[config.mk]
export PLATFORM = asap7
export DESIGN_NAME = x_cmd_des
export DESIGN_NICKNAME = d
export VERILOG_FILES = /design/src/rtl/x_cmd_des_pkg.sv /design/src/rtl/x_cmd_des_bank.sv /design/src/rtl/x_cmd_des.sv
export SDC_FILE = /design/constraint.sdc
export NUM_CORES = 1
export LEC_CHECK = 0
export ABC_AREA = 1
export CAP_MARGIN = 20
export CORE_ASPECT_RATIO = 1.5
export CORE_UTILIZATION = 45
export CORNER = TC
export DETAILED_ROUTE_END_ITERATION = 7
export DONT_BUFFER_PORTS = 1
export PLACE_DENSITY = 0.63
export RECOVER_POWER = 50
export SLEW_MARGIN = 20
export SYNTH_ARGS = -nofsm -noshare
export SYNTH_HDL_FRONTEND = slang
export SYNTH_SLANG_ARGS = --single-unit
[constraint.sdc]
# times in ps, capacitances in fF
create_clock -name i_clk -period 1600 [get_ports i_clk]
set_clock_uncertainty 15 [all_clocks]
set_input_delay 80 -clock i_clk [delete_from_list [all_inputs] [get_ports i_clk]]
set_output_delay 80 -clock i_clk [all_outputs]
set_load 5 [all_outputs]
[src/rtl/x_cmd_des_pkg.sv]
// Shared opcodes, FSM state type and nibble width for the command deserialiser.
// Imported by the bank shift register and the top-level decoder/sequencer.
package x_cmd_des_pkg;

    localparam int NIBBLE_W = 4;

    // Any op with op[3] at this value is a SHIFT into bank op[2:0].
    localparam logic       OP_SHIFT_MSB = 1'b0;
    localparam logic [3:0] OP_APPLY     = 4'h8;
    localparam logic [3:0] OP_CLEAR     = 4'h9;

    typedef enum logic {
        IDLE,
        APPLY
    } state_t;

endpackage

[src/rtl/x_cmd_des_bank.sv]
// One shadow bank: a WIDTH-bit register that shifts in a nibble at the LSB end.
// Nibbles pushed past the top fall off the MSB end without notice.
module x_cmd_des_bank
    import x_cmd_des_pkg::*;
#(
    parameter int WIDTH = 64
) (
    input  logic                clk,
    input  logic                rst,
    input  logic                shift_en,
    input  logic                clear,
    input  logic [NIBBLE_W-1:0] nibble,
    output logic [WIDTH-1:0]    data
);

    // A single-nibble bank has no lower bits to keep, so it simply reloads.
    if (WIDTH == NIBBLE_W) begin : g_single
        always_ff @(posedge clk or posedge rst) begin
            if (rst) begin
                data <= '0;
            end else if (clear) begin
                data <= '0;
            end else if (shift_en) begin
                data <= nibble;
            end
        end
    end else begin : g_multi
        always_ff @(posedge clk or posedge rst) begin
            if (rst) begin
                data <= '0;
            end else if (clear) begin
                data <= '0;
            end else if (shift_en) begin
                data <= {data[WIDTH-NIBBLE_W-1:0], nibble};
            end
        end
    end

endmodule

[src/rtl/x_cmd_des.sv]
// Nibble command deserialiser: SHIFT/CLEAR edit the shadow banks and APPLY
// streams every bank onto o_data, one bank per cycle, with index and strobe.
module x_cmd_des
    import x_cmd_des_pkg::*;
#(
    parameter int WIDTH     = 64,
    parameter int NUM_BANKS = 2,
    localparam int BANK_W   = (NUM_BANKS > 1) ? $clog2(NUM_BANKS) : 1
) (
    input  logic              i_clk,
    input  logic              i_rst,
    input  logic              i_valid,
    output logic              o_accept,
    input  logic [7:0]        i_cmd,
    output logic [WIDTH-1:0]  o_data,
    output logic              o_valid,
    output logic [BANK_W-1:0] o_bank
);

    if ((WIDTH % NIBBLE_W) != 0 || WIDTH < NIBBLE_W || NUM_BANKS < 1 || NUM_BANKS > 8) begin : g_bad_param
        $fatal(1, "x_cmd_des: WIDTH must be a multiple of 4 (>=4) and NUM_BANKS in 1..8");
    end

    state_t            state;
    state_t            next_state;
    logic [BANK_W-1:0] cnt;
    logic [BANK_W-1:0] next_cnt;
    logic              load;
    logic [BANK_W-1:0] load_idx;
    logic [WIDTH-1:0]  bank_q [NUM_BANKS];

    logic       take;
    logic [3:0] op;
    logic       clear_all;
    logic       start_apply;

    assign o_accept    = (state == IDLE);
    assign take        = i_valid & o_accept;
    assign op          = i_cmd[7:4];
    assign clear_all   = take && (op == OP_CLEAR);
    assign start_apply = take && (op == OP_APPLY);

    // Out-of-range bank selects match no instance and therefore do nothing.
    for (genvar i = 0; i < NUM_BANKS; i++) begin : g_bank
        x_cmd_des_bank #(
            .WIDTH (WIDTH)
        ) u_bank (
            .clk      (i_clk),
            .rst      (i_rst),
            .shift_en (take && (op[3] == OP_SHIFT_MSB) && (op[2:0] == 3'(i))),
            .clear    (clear_all),
            .nibble   (i_cmd[3:0]),
            .data     (bank_q[i])
        );
    end

    always_ff @(posedge i_clk or posedge i_rst) begin
        if (i_rst) begin
            state <= IDLE;
            cnt   <= '0;
        end else begin
            state <= next_state;
            cnt   <= next_cnt;
        end
    end

    // Bank 0 goes out on the accepting edge itself; APPLY covers banks 1..N-1.
    always_comb begin
        next_state = state;
        next_cnt   = cnt;
        load       = 1'b0;
        load_idx   = '0;
        case (state)
            IDLE: begin
                if (start_apply) begin
                    load = 1'b1;
                    if (NUM_BANKS > 1) begin
                        next_state = APPLY;
                        next_cnt   = BANK_W'(1);
                    end
                end
            end
            APPLY: begin
                load     = 1'b1;
                load_idx = cnt;
                if (cnt == BANK_W'(NUM_BANKS - 1)) begin
                    next_state = IDLE;
                    next_cnt   = '0;
                end else begin
                    next_cnt = cnt + BANK_W'(1);
                end
            end
            default: begin
                next_state = IDLE;
                next_cnt   = '0;
            end
        endcase
    end

    always_ff @(posedge i_clk or posedge i_rst) begin
        if (i_rst) begin
            o_data  <= '0;
            o_bank  <= '0;
            o_valid <= 1'b0;
        end else begin
            o_valid <= load;
            if (load) begin
                o_data <= bank_q[load_idx];
                o_bank <= load_idx;
            end
        end
    end

endmodule

==> metrics.sh, run 1 <==
CRITPATHCAPTURETYPE='async pin'
CRITICAL-PATH-SLOWEST-CELL='INVx1_ASAP7_75t_R'
FINAL_MAX_SLEW_VIOL_COUNT=84
MOSTFREQUENTLAYOUTCELLS='NAND2x1_ASAP7_75t_R (252), DFFASRHQNx1_ASAP7_75t_R (196), TIEHIx1_ASAP7_75t_R (196), INVx1_ASAP7_75t_R (194), NOR2x1_ASAP7_75t_R (135)'
TIMING.MAX_SLEW.REL_SLACK=-1.367
POSTLAYOUTCOREUTIL=0.5035
GRT.TOTAL_USAGE=0.08435
LEFTOVER_OVERFLOW_AT_THE_END_OF_GLOBAL_ROUTING=0
YS_ASYNC_SR_FRACTION=1.000
DIE_HEIGHT_UM=25.37
NUM_IO_PINS=78
INITIAL_CORE_UTIL=0.4538
DIE_W_UM=17.58
ROUTE.DETAILED.VIAS_PER_INST=6.391
FINAL_DESIGN_AREA_NO_FILL_UM2=181.8
DP.CELLS=1506
RATIO_OF_CELLS_WITH_DRIVE_ABOVE_1_IN_THE_FINAL_LAYOUT=0.1045
TRITONCTS_CLOCK_TREE='built'
VIA_COUNT=9906
POSTLAYOUTSETUPSLACKWORST_PS=910.1
SYN_AVG_CELL_AREA_UM2=0.1361
SYNTH_FF_TYPE='DFFASRHQNx1_ASAP7_75t_R'
WORST-PATH-BUF-INV=5
PLACEMENT_ROWS=86
FINALNONFILLERCELLS=1550
DRT-INITIAL-DRC-COUNT=162
PLEAK_nW=120.3
ANTENNADIODECOUNT=0
POWER.TOTAL_mW=0.7782
FAILED_CHECKS='max-capacitance violations, max-slew violations'
PATH_CLK_SLEW_PS=16
TIGHTESTPINTRANSITION_PS=757.5
TNS_PS=0
FINALCRITICALPERIOD_PS=689.9
YS_SEQ_AREA_FRAC=0.4534
MAXCAPVIOLCOUNT=1
CTS_ROOT_BUFFER='BUFx8_ASAP7_75t_R'
VIA_COUNT_OF_THE_FIRST_GLOBAL_ROUTING_PASS=9155
CLOCK_LATENCY_PS=80
FINAL_ANTENNA_NET_COUNT=0
POWER_DENSITY_nW_PER_UM2=4280
FIRST_PASS_ITERS=3
CRIT_PATH_START_KIND='input pin'
FILLCELLCOUNT=1927
CTS_POST_SETUP_BUFFERS_INSERTED=0
YS_TYPES=22
CRITICAL_PATH.TOP_DELAY_FAMILY='buffers and inverters'
MULTI_INPUT_COMBINATIONAL_CELL_AREA_UM2=73.94
HP-CLASS='input pin to register'
CRITPATHMAXFANOUT=83
CPMOSTUSEDCELL='BUFx2_ASAP7_75t_R'
HOLD_VIOL=0
GRT_PASS1_WL_UM=4805
SEQUENTIAL_CELL_AREA_UM2=74.30
DPL-INSTANCE-AREA_UM2=172.0
CTS_RESIZED=0
YOSYSWARNINGS=1
SYNTH_CELLS=1204
CRITPATHARRIVALTIME_PS=772
NNETSFINAL=1377
GRT_SETUP_UNREPAIRED='false'
HPWLAFTERDP_UM=1876
DRT_DRC_VIOLATIONS_LEFT=0
POST_CTS_HOLD_BUFFER_COUNT=4
WORST-SETUP-PATH-TYPE='input pin to async pin'
BUFFER_PORTS.INSERTED=0
TOTALWIRELENGTH_UM=2949
ROUTABILITY_DRIVEN_PLACEMENT_CONGESTION_RATIO=0.5443
WORST_EP_REQUIRED_TIME_PS=1683
GRT_START_MAX_NET_PINS=115
LAYOUT_COMMONEST_CELL='NAND2x1_ASAP7_75t_R'
DETAIL_ROUTE.WL_PER_CELL_UM=1.903
SETUP_VIOLATIONS=0
CTSLONGESTPATHBUFFERS=2
PATH_CELLS='BUFx2, INVx1, BUFx2, BUFx2, BUFx2'
DIEAREA_UM2=446.1
CORE_AREA_UM2=361.1
TIMING.CRITICAL_PATH.SLOWEST_CELL_DELAY_PS=276
PRE_CTS_SLACK_PS=1162
CTS_HTREE_LEVELS=4
POST_SYNTH_INSTANCE_AREA_UM2=163.9
NUMCTSBUFFERS=17
SYNTH.FF_LATCH_COUNT=196
NUMBER_OF_CLOCK_SINKS=196
FINALCRITPERIODSHARE=0.4312
WORST_HOLD_SLACK_PS=7.908
LAYOUT-AREA-OVERHEAD-VS-SYNTH_PCT=10.95
MAX_CLOCK_FREQ_MHz=1450
VDD.IR_DROP.WORST_V=0.001380
STATUS='finished, violations left'
==> where the power goes <==
part           switching [mW]  internal, mW  leakage (nW)  total (mW)
combinational           0.219         0.120          74.6       0.339
clock                  0.0600        0.0888          11.1       0.149
sequential             0.0516         0.239          34.5       0.290
==> layout make-up <==
cell class,count,share of cell area
clock buffers,24,0.03616
multi-input cells,730,0.4066
tie cells,196,0.04715
clock inverters,7,0.004972
well taps,172,0.02758
flip-flops and latches,196,0.4086
inverters,197,0.04771
repair buffers,28,0.02117
==> cell families (layout without fill, tap and decap cells) <==
group | Yosys count | after routing | share of synthesized area
simple gates | 416 | 416 | 0.2332
flops | 196 | 196 | 0.4534
compound gates | 314 | 314 | 0.2180
other cells | 1 | 196 | 0.0002669
buf+inv | 277 | 256 | 0.09520
==> per-layer routing <==
layer	vias up	GRT usage	wire length (um)
M7	-	0	0
M6	0	0	0
M5	0	0.01846	67
M4	66	0.02333	208
M3	370	0.1821	1582
M2	5677	0.1863	1092
M1	3793	-	-
==> path summary, 6_finish.rpt <==
kind                       slack (ps)  depth (start not counted)            start                                     to
max reg2reg                      1144                          6  state$_DFF_PP0_  g_bank[0].u_bank.data[55]$_DFFE_PP0P_
max in group i_clk               1144                          6  state$_DFF_PP0_  g_bank[0].u_bank.data[55]$_DFFE_PP0P_
min in group asynchronous         163                          2            i_rst                 o_data[40]$_DFFE_PP0P_
min                                 8                          3         i_cmd[3]   g_bank[0].u_bank.data[3]$_DFFE_PP0P_
min reg2reg                        48                          1  cnt$_DFFE_PP0P_                        cnt$_DFFE_PP0P_
max                               910                          5            i_rst  g_bank[0].u_bank.data[18]$_DFFE_PP0P_
==> registers in the layout, summed over array words and instances, names as in the netlist <==
signal              cells
cnt                     1
o_bank                  1
o_valid                 1
state                   1
o_data                 64
g_bank.u_bank.data    128
==> tightest hold or removal path: stages <==
cell                 delay, ps
BUFx2_ASAP7_75t_R           18
AOI21x1_ASAP7_75t_R         11
NOR2x1_ASAP7_75t_R           9
==> synth_stat cells (4+ instances only) <==
| cell | instances | area share |
|---|---|---|
| NAND2x1_ASAP7_75t_R | 252 | 0.13 |
| DFFASRHQNx1_ASAP7_75t_R | 196 | 0.45 |
| INVx1_ASAP7_75t_R | 195 | 0.052 |
| NOR2x1_ASAP7_75t_R | 135 | 0.072 |
| OAI21x1_ASAP7_75t_R | 129 | 0.092 |
| AOI21x1_ASAP7_75t_R | 124 | 0.088 |
| OA21x2_ASAP7_75t_R | 60 | 0.037 |
| BUFx2_ASAP7_75t_R | 41 | 0.018 |
| BUFx3_ASAP7_75t_R | 25 | 0.013 |
| NAND2x2_ASAP7_75t_R | 17 | 0.015 |
| BUFx6f_ASAP7_75t_R | 7 | 0.0062 |
| NAND3x1_ASAP7_75t_R | 5 | 0.0049 |
| BUFx4_ASAP7_75t_R | 4 | 0.0025 |
Note: power is estimated with default switching activity, not from simulation.
==> inputs of run 2 (changes only) <==
- ABC_AREA: 1 -> 0
- PLACE_DENSITY: 0.63 -> 0.65
- clock period: 1600 -> 605 ps (I/O delays scaled with it)
==> metrics.sh, run 2 <==
BUFFER_PORTS.INSERTED=0
GRT_PASS1_WL_UM=6708
TRITONCTS_CLOCK_TREE='built'
DRT-INITIAL-DRC-COUNT=193
VIA_COUNT_OF_THE_FIRST_GLOBAL_ROUTING_PASS=11250
LEFTOVER_OVERFLOW_AT_THE_END_OF_GLOBAL_ROUTING=0
CLOCK_LATENCY_PS=81
DPL-INSTANCE-AREA_UM2=203.7
SYN_AVG_CELL_AREA_UM2=0.1649
RATIO_OF_CELLS_WITH_DRIVE_ABOVE_1_IN_THE_FINAL_LAYOUT=0.3566
SYNTH.FF_LATCH_COUNT=196
CRITICAL_PATH.TOP_DELAY_FAMILY='buffers and inverters'
MAXCAPVIOLCOUNT=1
FINALCRITPERIODSHARE=0.7021
LAYOUT_COMMONEST_CELL='INVx1_ASAP7_75t_R'
LARGEST_REGISTER_FFS=128
PLACEMENT_ROWS=95
FINAL_ANTENNA_NET_COUNT=0
NNETSFINAL=1348
PATH_CELLS='NAND2x1, BUFx6f, OR3x1, BUFx3, OA21x2, BUFx2'
TOP_CELLS_BY_COUNT_SYNTH='INVx1_ASAP7_75t_R (202), DFFASRHQNx1_ASAP7_75t_R (196), AO31x2_ASAP7_75t_R (192)'
POWER_DENSITY_nW_PER_UM2=10540
REGTOREGENDPOINT='g_bank[1].u_bank.data[17]$_DFFE_PP0P_'
HOLDPATHSTAGES=5
WORST-PATH-BUF-INV=3
YOSYSWARNINGS=1
FAILED_CHECKS='max-capacitance violations, max-slew violations'
TIMING.MAX_SLEW.REL_SLACK=-0.7393
CTSLONGESTPATHBUFFERS=2
SYNTH.LARGEST_AREA_CELL='DFFASRHQNx1_ASAP7_75t_R'
TNS_PS=0
CRITPATHMAXFANOUT=65
DIEAREA_UM2=534.1
CORE_AREA_UM2=440.5
INITIAL_CORE_UTIL=0.4537
CTS_HTREE_LEVELS=4
FIRST_PASS_ITERS=4
YS_TYPES=23
MULTI_INPUT_COMBINATIONAL_CELL_AREA_UM2=103.7
CRITPATHARRIVALTIME_PS=470
GRT.TOTAL_USAGE=0.1010
GRT_START_MAX_NET_PINS=135
HOLDPATHEND='g_bank[0].u_bank.data[2]$_DFFE_PP0P_'
MOSTFREQUENTLAYOUTCELLS='INVx1_ASAP7_75t_R (199), DFFASRHQNx1_ASAP7_75t_R (196), TIEHIx1_ASAP7_75t_R (196), AO31x2_ASAP7_75t_R (192), OR4x1_ASAP7_75t_R (68)'
MAX_CLOCK_FREQ_MHz=2354
VDD.IR_DROP.WORST_V=0.003387
NUM_IO_PINS=78
CTS_POST_SETUP_BUFFERS_INSERTED=0
SYNTH_CELLS=1212
TIMING.CRITICAL_PATH.SLOWEST_CELL_DELAY_PS=111
TOTALWIRELENGTH_UM=4477
CRIT_PATH_START_KIND='register'
YS_ASYNC_SR_FRACTION=1.000
ROUTE.DETAILED.VIAS_PER_INST=8.352
PATH_CLK_SLEW_PS=15
FILLCELLCOUNT=2116
VIA_COUNT=12850
YOSYS.CELL_COUNT.TOP_TYPE='INVx1_ASAP7_75t_R'
REG.LARGEST.LIST='g_bank.u_bank.data x128, o_data x64'
FINAL_DESIGN_AREA_NO_FILL_UM2=214.7
FINAL_MAX_SLEW_VIOL_COUNT=198
PLEAK_nW=124.6
YS_SEQ_AREA_FRAC=0.3718
SYNTH_AREA_LEADERS='DFFASRHQNx1_ASAP7_75t_R (37%), AO31x2_ASAP7_75t_R (22%), OA31x2_ASAP7_75t_R (6.6%)'
HP-CLASS='input pin to register'
LAYOUT-AREA-OVERHEAD-VS-SYNTH_PCT=7.450
TIMING.REG2REG.WORST_PATH_DEPTH=6
NUMCTSBUFFERS=17
WORST_EP_REQUIRED_TIME_PS=650
LARGEST_REGISTER='g_bank.u_bank.data'
POSTLAYOUTCOREUTIL=0.4875
CRITPATHCAPTURETYPE='register'
DIE_W_UM=19.21
DRT_DRC_VIOLATIONS_LEFT=0
GRT_SETUP_UNREPAIRED='false'
ANTENNADIODECOUNT=0
NETLIST.AREA_LEADER.SHARE=0.3718
HPWLAFTERDP_UM=2394
FINALNONFILLERCELLS=1539
ROUTABILITY_DRIVEN_PLACEMENT_CONGESTION_RATIO=0.5322
DIE_HEIGHT_UM=27.81
HOLD_VIOL=0
DP.CELLS=1464
DETAIL_ROUTE.WL_PER_CELL_UM=2.909
POST_SYNTH_INSTANCE_AREA_UM2=199.8
TIGHTESTPINTRANSITION_PS=556.6
POWER.TOTAL_mW=2.264
WORST-SETUP-PATH-TYPE='register to register'
WORSTSETUPSTARTPOINT='state$_DFF_PP0_'
TIMING.HOLD.WORST.START='i_cmd[7]'
REG2REG_SLACK_PS=180
NUMBER_OF_CLOCK_SINKS=196
CTS_ROOT_BUFFER='BUFx8_ASAP7_75t_R'
SEQUENTIAL_CELL_AREA_UM2=74.30
CRITICAL-PATH-SLOWEST-CELL='DFFASRHQNx1_ASAP7_75t_R'
FINALCRITICALPERIOD_PS=424.8
SETUP_VIOLATIONS=0
SYNTH_FF_TYPE='DFFASRHQNx1_ASAP7_75t_R'
RR_STARTPOINT='state$_DFF_PP0_'
STATUS='finished, violations left'
POST_CTS_HOLD_BUFFER_COUNT=38
## run 2: cell count changes in the layout (fill, tap and decap cells not counted), sizes merged, moves of 37 or more
cell	delta
OR4	+68
AOI21	-118
AOI211	+60
BUF	+37
OAI21	-129
OA211	+64
AO31	+192
OA31	+60
NOR2	-134
AND4	+61
NAND2	-202
## run 2: power breakdown
part | internal [mW] | total [mW] | leakage, nW | switching, mW
registers | 0.670 | 0.807 | 35.2 | 0.137
clock network | 0.223 | 0.381 | 10.4 | 0.158
logic | 0.491 | 1.08 | 79.0 | 0.584
total | 1.38 | 2.26 | 125 | 0.879
## run 2: worst max-delay path by stage
stage	cells past startpoint	to	slack, ps
3_5_place_dp	5	g_bank[1].u_bank.data[61]$_DFFE_PP0P_	199
2_1_floorplan	1	cnt$_DFFE_PP0P_	23
5_1_grt	6	g_bank[1].u_bank.data[17]$_DFFE_PP0P_	170
6_report	6	g_bank[1].u_bank.data[17]$_DFFE_PP0P_	180
3_3_place_gp	5	g_bank[1].u_bank.data[62]$_DFFE_PP0P_	205
4_1_cts	6	g_bank[1].u_bank.data[17]$_DFFE_PP0P_	182
## run 2: cells by family after synthesis
family | after synthesis | share of synthesized area
compound gates | 447 | 0.4161
simple gates | 212 | 0.1028
other cells | 1 | 0.0002189
buf+inv | 356 | 0.1091
flops | 196 | 0.3718
## run 2: final cells by class
type / instances / share of cell area
multi-input combinational: 659 / 0.4829
sequential: 196 / 0.3461
inverter: 202 / 0.04142
tie: 196 / 0.03993
timing repair buffer: 65 / 0.03171
clock buffer: 24 / 0.02961
tap: 190 / 0.02580
clock inverter: 7 / 0.002580
## run 2: stage by stage
stage | worst slack [ps] | hold slack, ps
after floorplan | 22.97 | 32.30
after global placement | 205.0 | 33.53
after detailed placement | 199.2 | 33.52
after CTS | 181.7 | 1.648
after global routing | 169.8 | 6.817
final | 180.2 | 9.159
## run 2: tightest hold or removal path: stages
cell                 delay, ps
OR2x2_ASAP7_75t_R           23
OR4x1_ASAP7_75t_R           19
BUFx2_ASAP7_75t_R           17
AOI21x1_ASAP7_75t_R          8
BUFx2_ASAP7_75t_R           18
## run 2: routing by layer
| metal | vias up | track usage | routed length [um] |
|---|---|---|---|
| M1 | 4439 | - | - |
| M2 | 7565 | 0.2265 | 1569 |
| M3 | 788 | 0.2200 | 2393 |
| M4 | 61 | 0.02626 | 449 |
| M5 | 0 | 0.01781 | 64 |
| M6 | 0 | 0 | 0 |
| M7 | - | 0 | 0 |
==> inputs of run 3 (changes only) <==
- ABC_AREA: 0 -> 1
- clock period: 605 -> 390 ps (I/O delays scaled with it)
==> metrics.sh, run 3 (synthesis results as in run 1) <==
STATUS='finished, violations left'
FAILED_CHECKS='max-slew violations'
TNS_PS=0
MAX_CLOCK_FREQ_MHz=2855
REG.LARGEST.LIST='g_bank.u_bank.data x128, o_data x64'
LAYOUT-AREA-OVERHEAD-VS-SYNTH_PCT=12.35
LARGEST_REGISTER_FFS=128
CRITPATHCAPTURETYPE='register'
CTS_HTREE_LEVELS=4
FINAL_ANTENNA_NET_COUNT=0
NUMBER_OF_CLOCK_SINKS=196
MOSTFREQUENTLAYOUTCELLS='NAND2x1_ASAP7_75t_R (252), DFFASRHQNx1_ASAP7_75t_R (196), TIEHIx1_ASAP7_75t_R (196), INVx1_ASAP7_75t_R (194), NOR2x1_ASAP7_75t_R (135)'
VDD.IR_DROP.WORST_V=0.006121
PLACEMENT_ROWS=86
PLEAK_nW=120.7
DETAIL_ROUTE.WL_PER_CELL_UM=1.865
LARGEST_REGISTER='g_bank.u_bank.data'
LAYOUT_COMMONEST_CELL='NAND2x1_ASAP7_75t_R'
HOLD_VIOL=0
POSTLAYOUTCOREUTIL=0.5099
TIMING.MAX_SLEW.REL_SLACK=-0.04265
WORST_EP_REQUIRED_TIME_PS=435
PATH_CLK_SLEW_PS=15
POWER_DENSITY_nW_PER_UM2=17310
BUFFER_PORTS.INSERTED=0
WORST_HOLD_SLACK_PS=1.996
TRITONCTS_CLOCK_TREE='built'
DRT_DRC_VIOLATIONS_LEFT=0
POST_CTS_HOLD_BUFFER_COUNT=45
FINAL_MAX_SLEW_VIOL_COUNT=70
DIE_W_UM=17.58
DRT-INITIAL-DRC-COUNT=168
TOTALWIRELENGTH_UM=2958
NUM_IO_PINS=78
ROUTABILITY_DRIVEN_PLACEMENT_CONGESTION_RATIO=0.5437
FIRST_PASS_ITERS=3
FINALCRITICALPERIOD_PS=350.2
GRT.TOTAL_USAGE=0.08528
DPL-INSTANCE-AREA_UM2=173.2
VIA_COUNT=10040
DIEAREA_UM2=446.1
CLOCK_LATENCY_PS=81
NNETSFINAL=1412
HPWLAFTERDP_UM=1842
INITIAL_CORE_UTIL=0.4538
CTSLONGESTPATHBUFFERS=2
M3_LENGTH_UM=1634
FINALNONFILLERCELLS=1586
TIGHTESTPINTRANSITION_PS=333.6
POSTLAYOUTSETUPSLACKWORST_PS=39.76
HP-CLASS='input pin to register'
ANTENNADIODECOUNT=0
CRITPATHMAXFANOUT=22
CTS_POST_SETUP_BUFFERS_INSERTED=0
PRE_CTS_SLACK_PS=69.67
CRIT_PATH_START_KIND='register'
FINALCRITPERIODSHARE=0.8981
MAXCAPVIOLCOUNT=0
CTS_ROOT_BUFFER='BUFx8_ASAP7_75t_R'
ROUTE.DETAILED.VIAS_PER_INST=6.332
SETUP_VIOLATIONS=0
DIE_HEIGHT_UM=25.37
CRITPATHARRIVALTIME_PS=395
CORE_AREA_UM2=361.1
WL_M2_UM=1067
DP.CELLS=1509
WORST-SETUP-PATH-TYPE='register to register'
VIA_COUNT_OF_THE_FIRST_GLOBAL_ROUTING_PASS=9426
POWER.TOTAL_mW=3.187
M4_WIRELENGTH_UM=197
LEFTOVER_OVERFLOW_AT_THE_END_OF_GLOBAL_ROUTING=0
NUMCTSBUFFERS=17
FINAL_DESIGN_AREA_NO_FILL_UM2=184.1
GRT_PASS1_WL_UM=4875
GRT_SETUP_UNREPAIRED='false'
RATIO_OF_CELLS_WITH_DRIVE_ABOVE_1_IN_THE_FINAL_LAYOUT=0.1273
GRT_START_MAX_NET_PINS=132
==> run 3: path summary, 6_finish.rpt <==
| path | to | slack [ps] | from | depth (start not counted) |
|---|---|---|---|---|
| setup reg to reg | g_bank[0].u_bank.data[0]$_DFFE_PP0P_ | 40 | state$_DFF_PP0_ | 9 |
| hold reg to reg | cnt$_DFFE_PP0P_ | 46 | cnt$_DFFE_PP0P_ | 1 |
| hold / removal | g_bank[1].u_bank.data[48]$_DFFE_PP0P_ | 2 | i_cmd[6] | 4 |
| min in group asynchronous | g_bank[1].u_bank.data[11]$_DFFE_PP0P_ | 83 | i_rst | 6 |
| max in group asynchronous | o_data[47]$_DFFE_PP0P_ | 151 | i_rst | 7 |
| setup / recovery | g_bank[0].u_bank.data[0]$_DFFE_PP0P_ | 40 | state$_DFF_PP0_ | 9 |
==> run 3: worst max-delay path, cell delays in order (launching register included) <==
cell	delay (ps)
DFFASRHQNx1_ASAP7_75t_R	90
NAND2x2_ASAP7_75t_R	34
NOR2x1_ASAP7_75t_R	22
NAND2x1_ASAP7_75t_R	13
BUFx2_ASAP7_75t_R	22
BUFx3_ASAP7_75t_R	52
AOI21x1_ASAP7_75t_R	19
BUFx2_ASAP7_75t_R	25
NOR2x1_ASAP7_75t_R	9
BUFx2_ASAP7_75t_R	18
==> run 3: power by group <==
part           switching [mW]  internal, mW  leakage [nW]  total (mW)
logic                   0.903         0.495          75.3        1.40
clock network           0.257         0.348          10.9       0.605
registers               0.206         0.978          34.5        1.18
total                    1.37          1.82           121        3.19
==> run 3: layout make-up <==
class / instances / area [um^2]
well taps: 172 / 5.016
inverters: 197 / 8.675
tie cells: 196 / 8.573
clock inverters: 11 / 1.677
clock buffers: 21 / 6.124
flip-flops and latches: 196 / 74.30
multi-input cells: 730 / 73.94
fillers: 1957 / 177.0
repair buffers: 63 / 5.817
==> run 3: per-layer routing <==
metal	vias up	part of all wire	track usage
M7	-	0	0
M6	0	0	0
M5	0	0.019	0.01793
M4	52	0.067	0.02200
M3	378	0.55	0.1850
M2	5748	0.36	0.1894
M1	3864	-	-
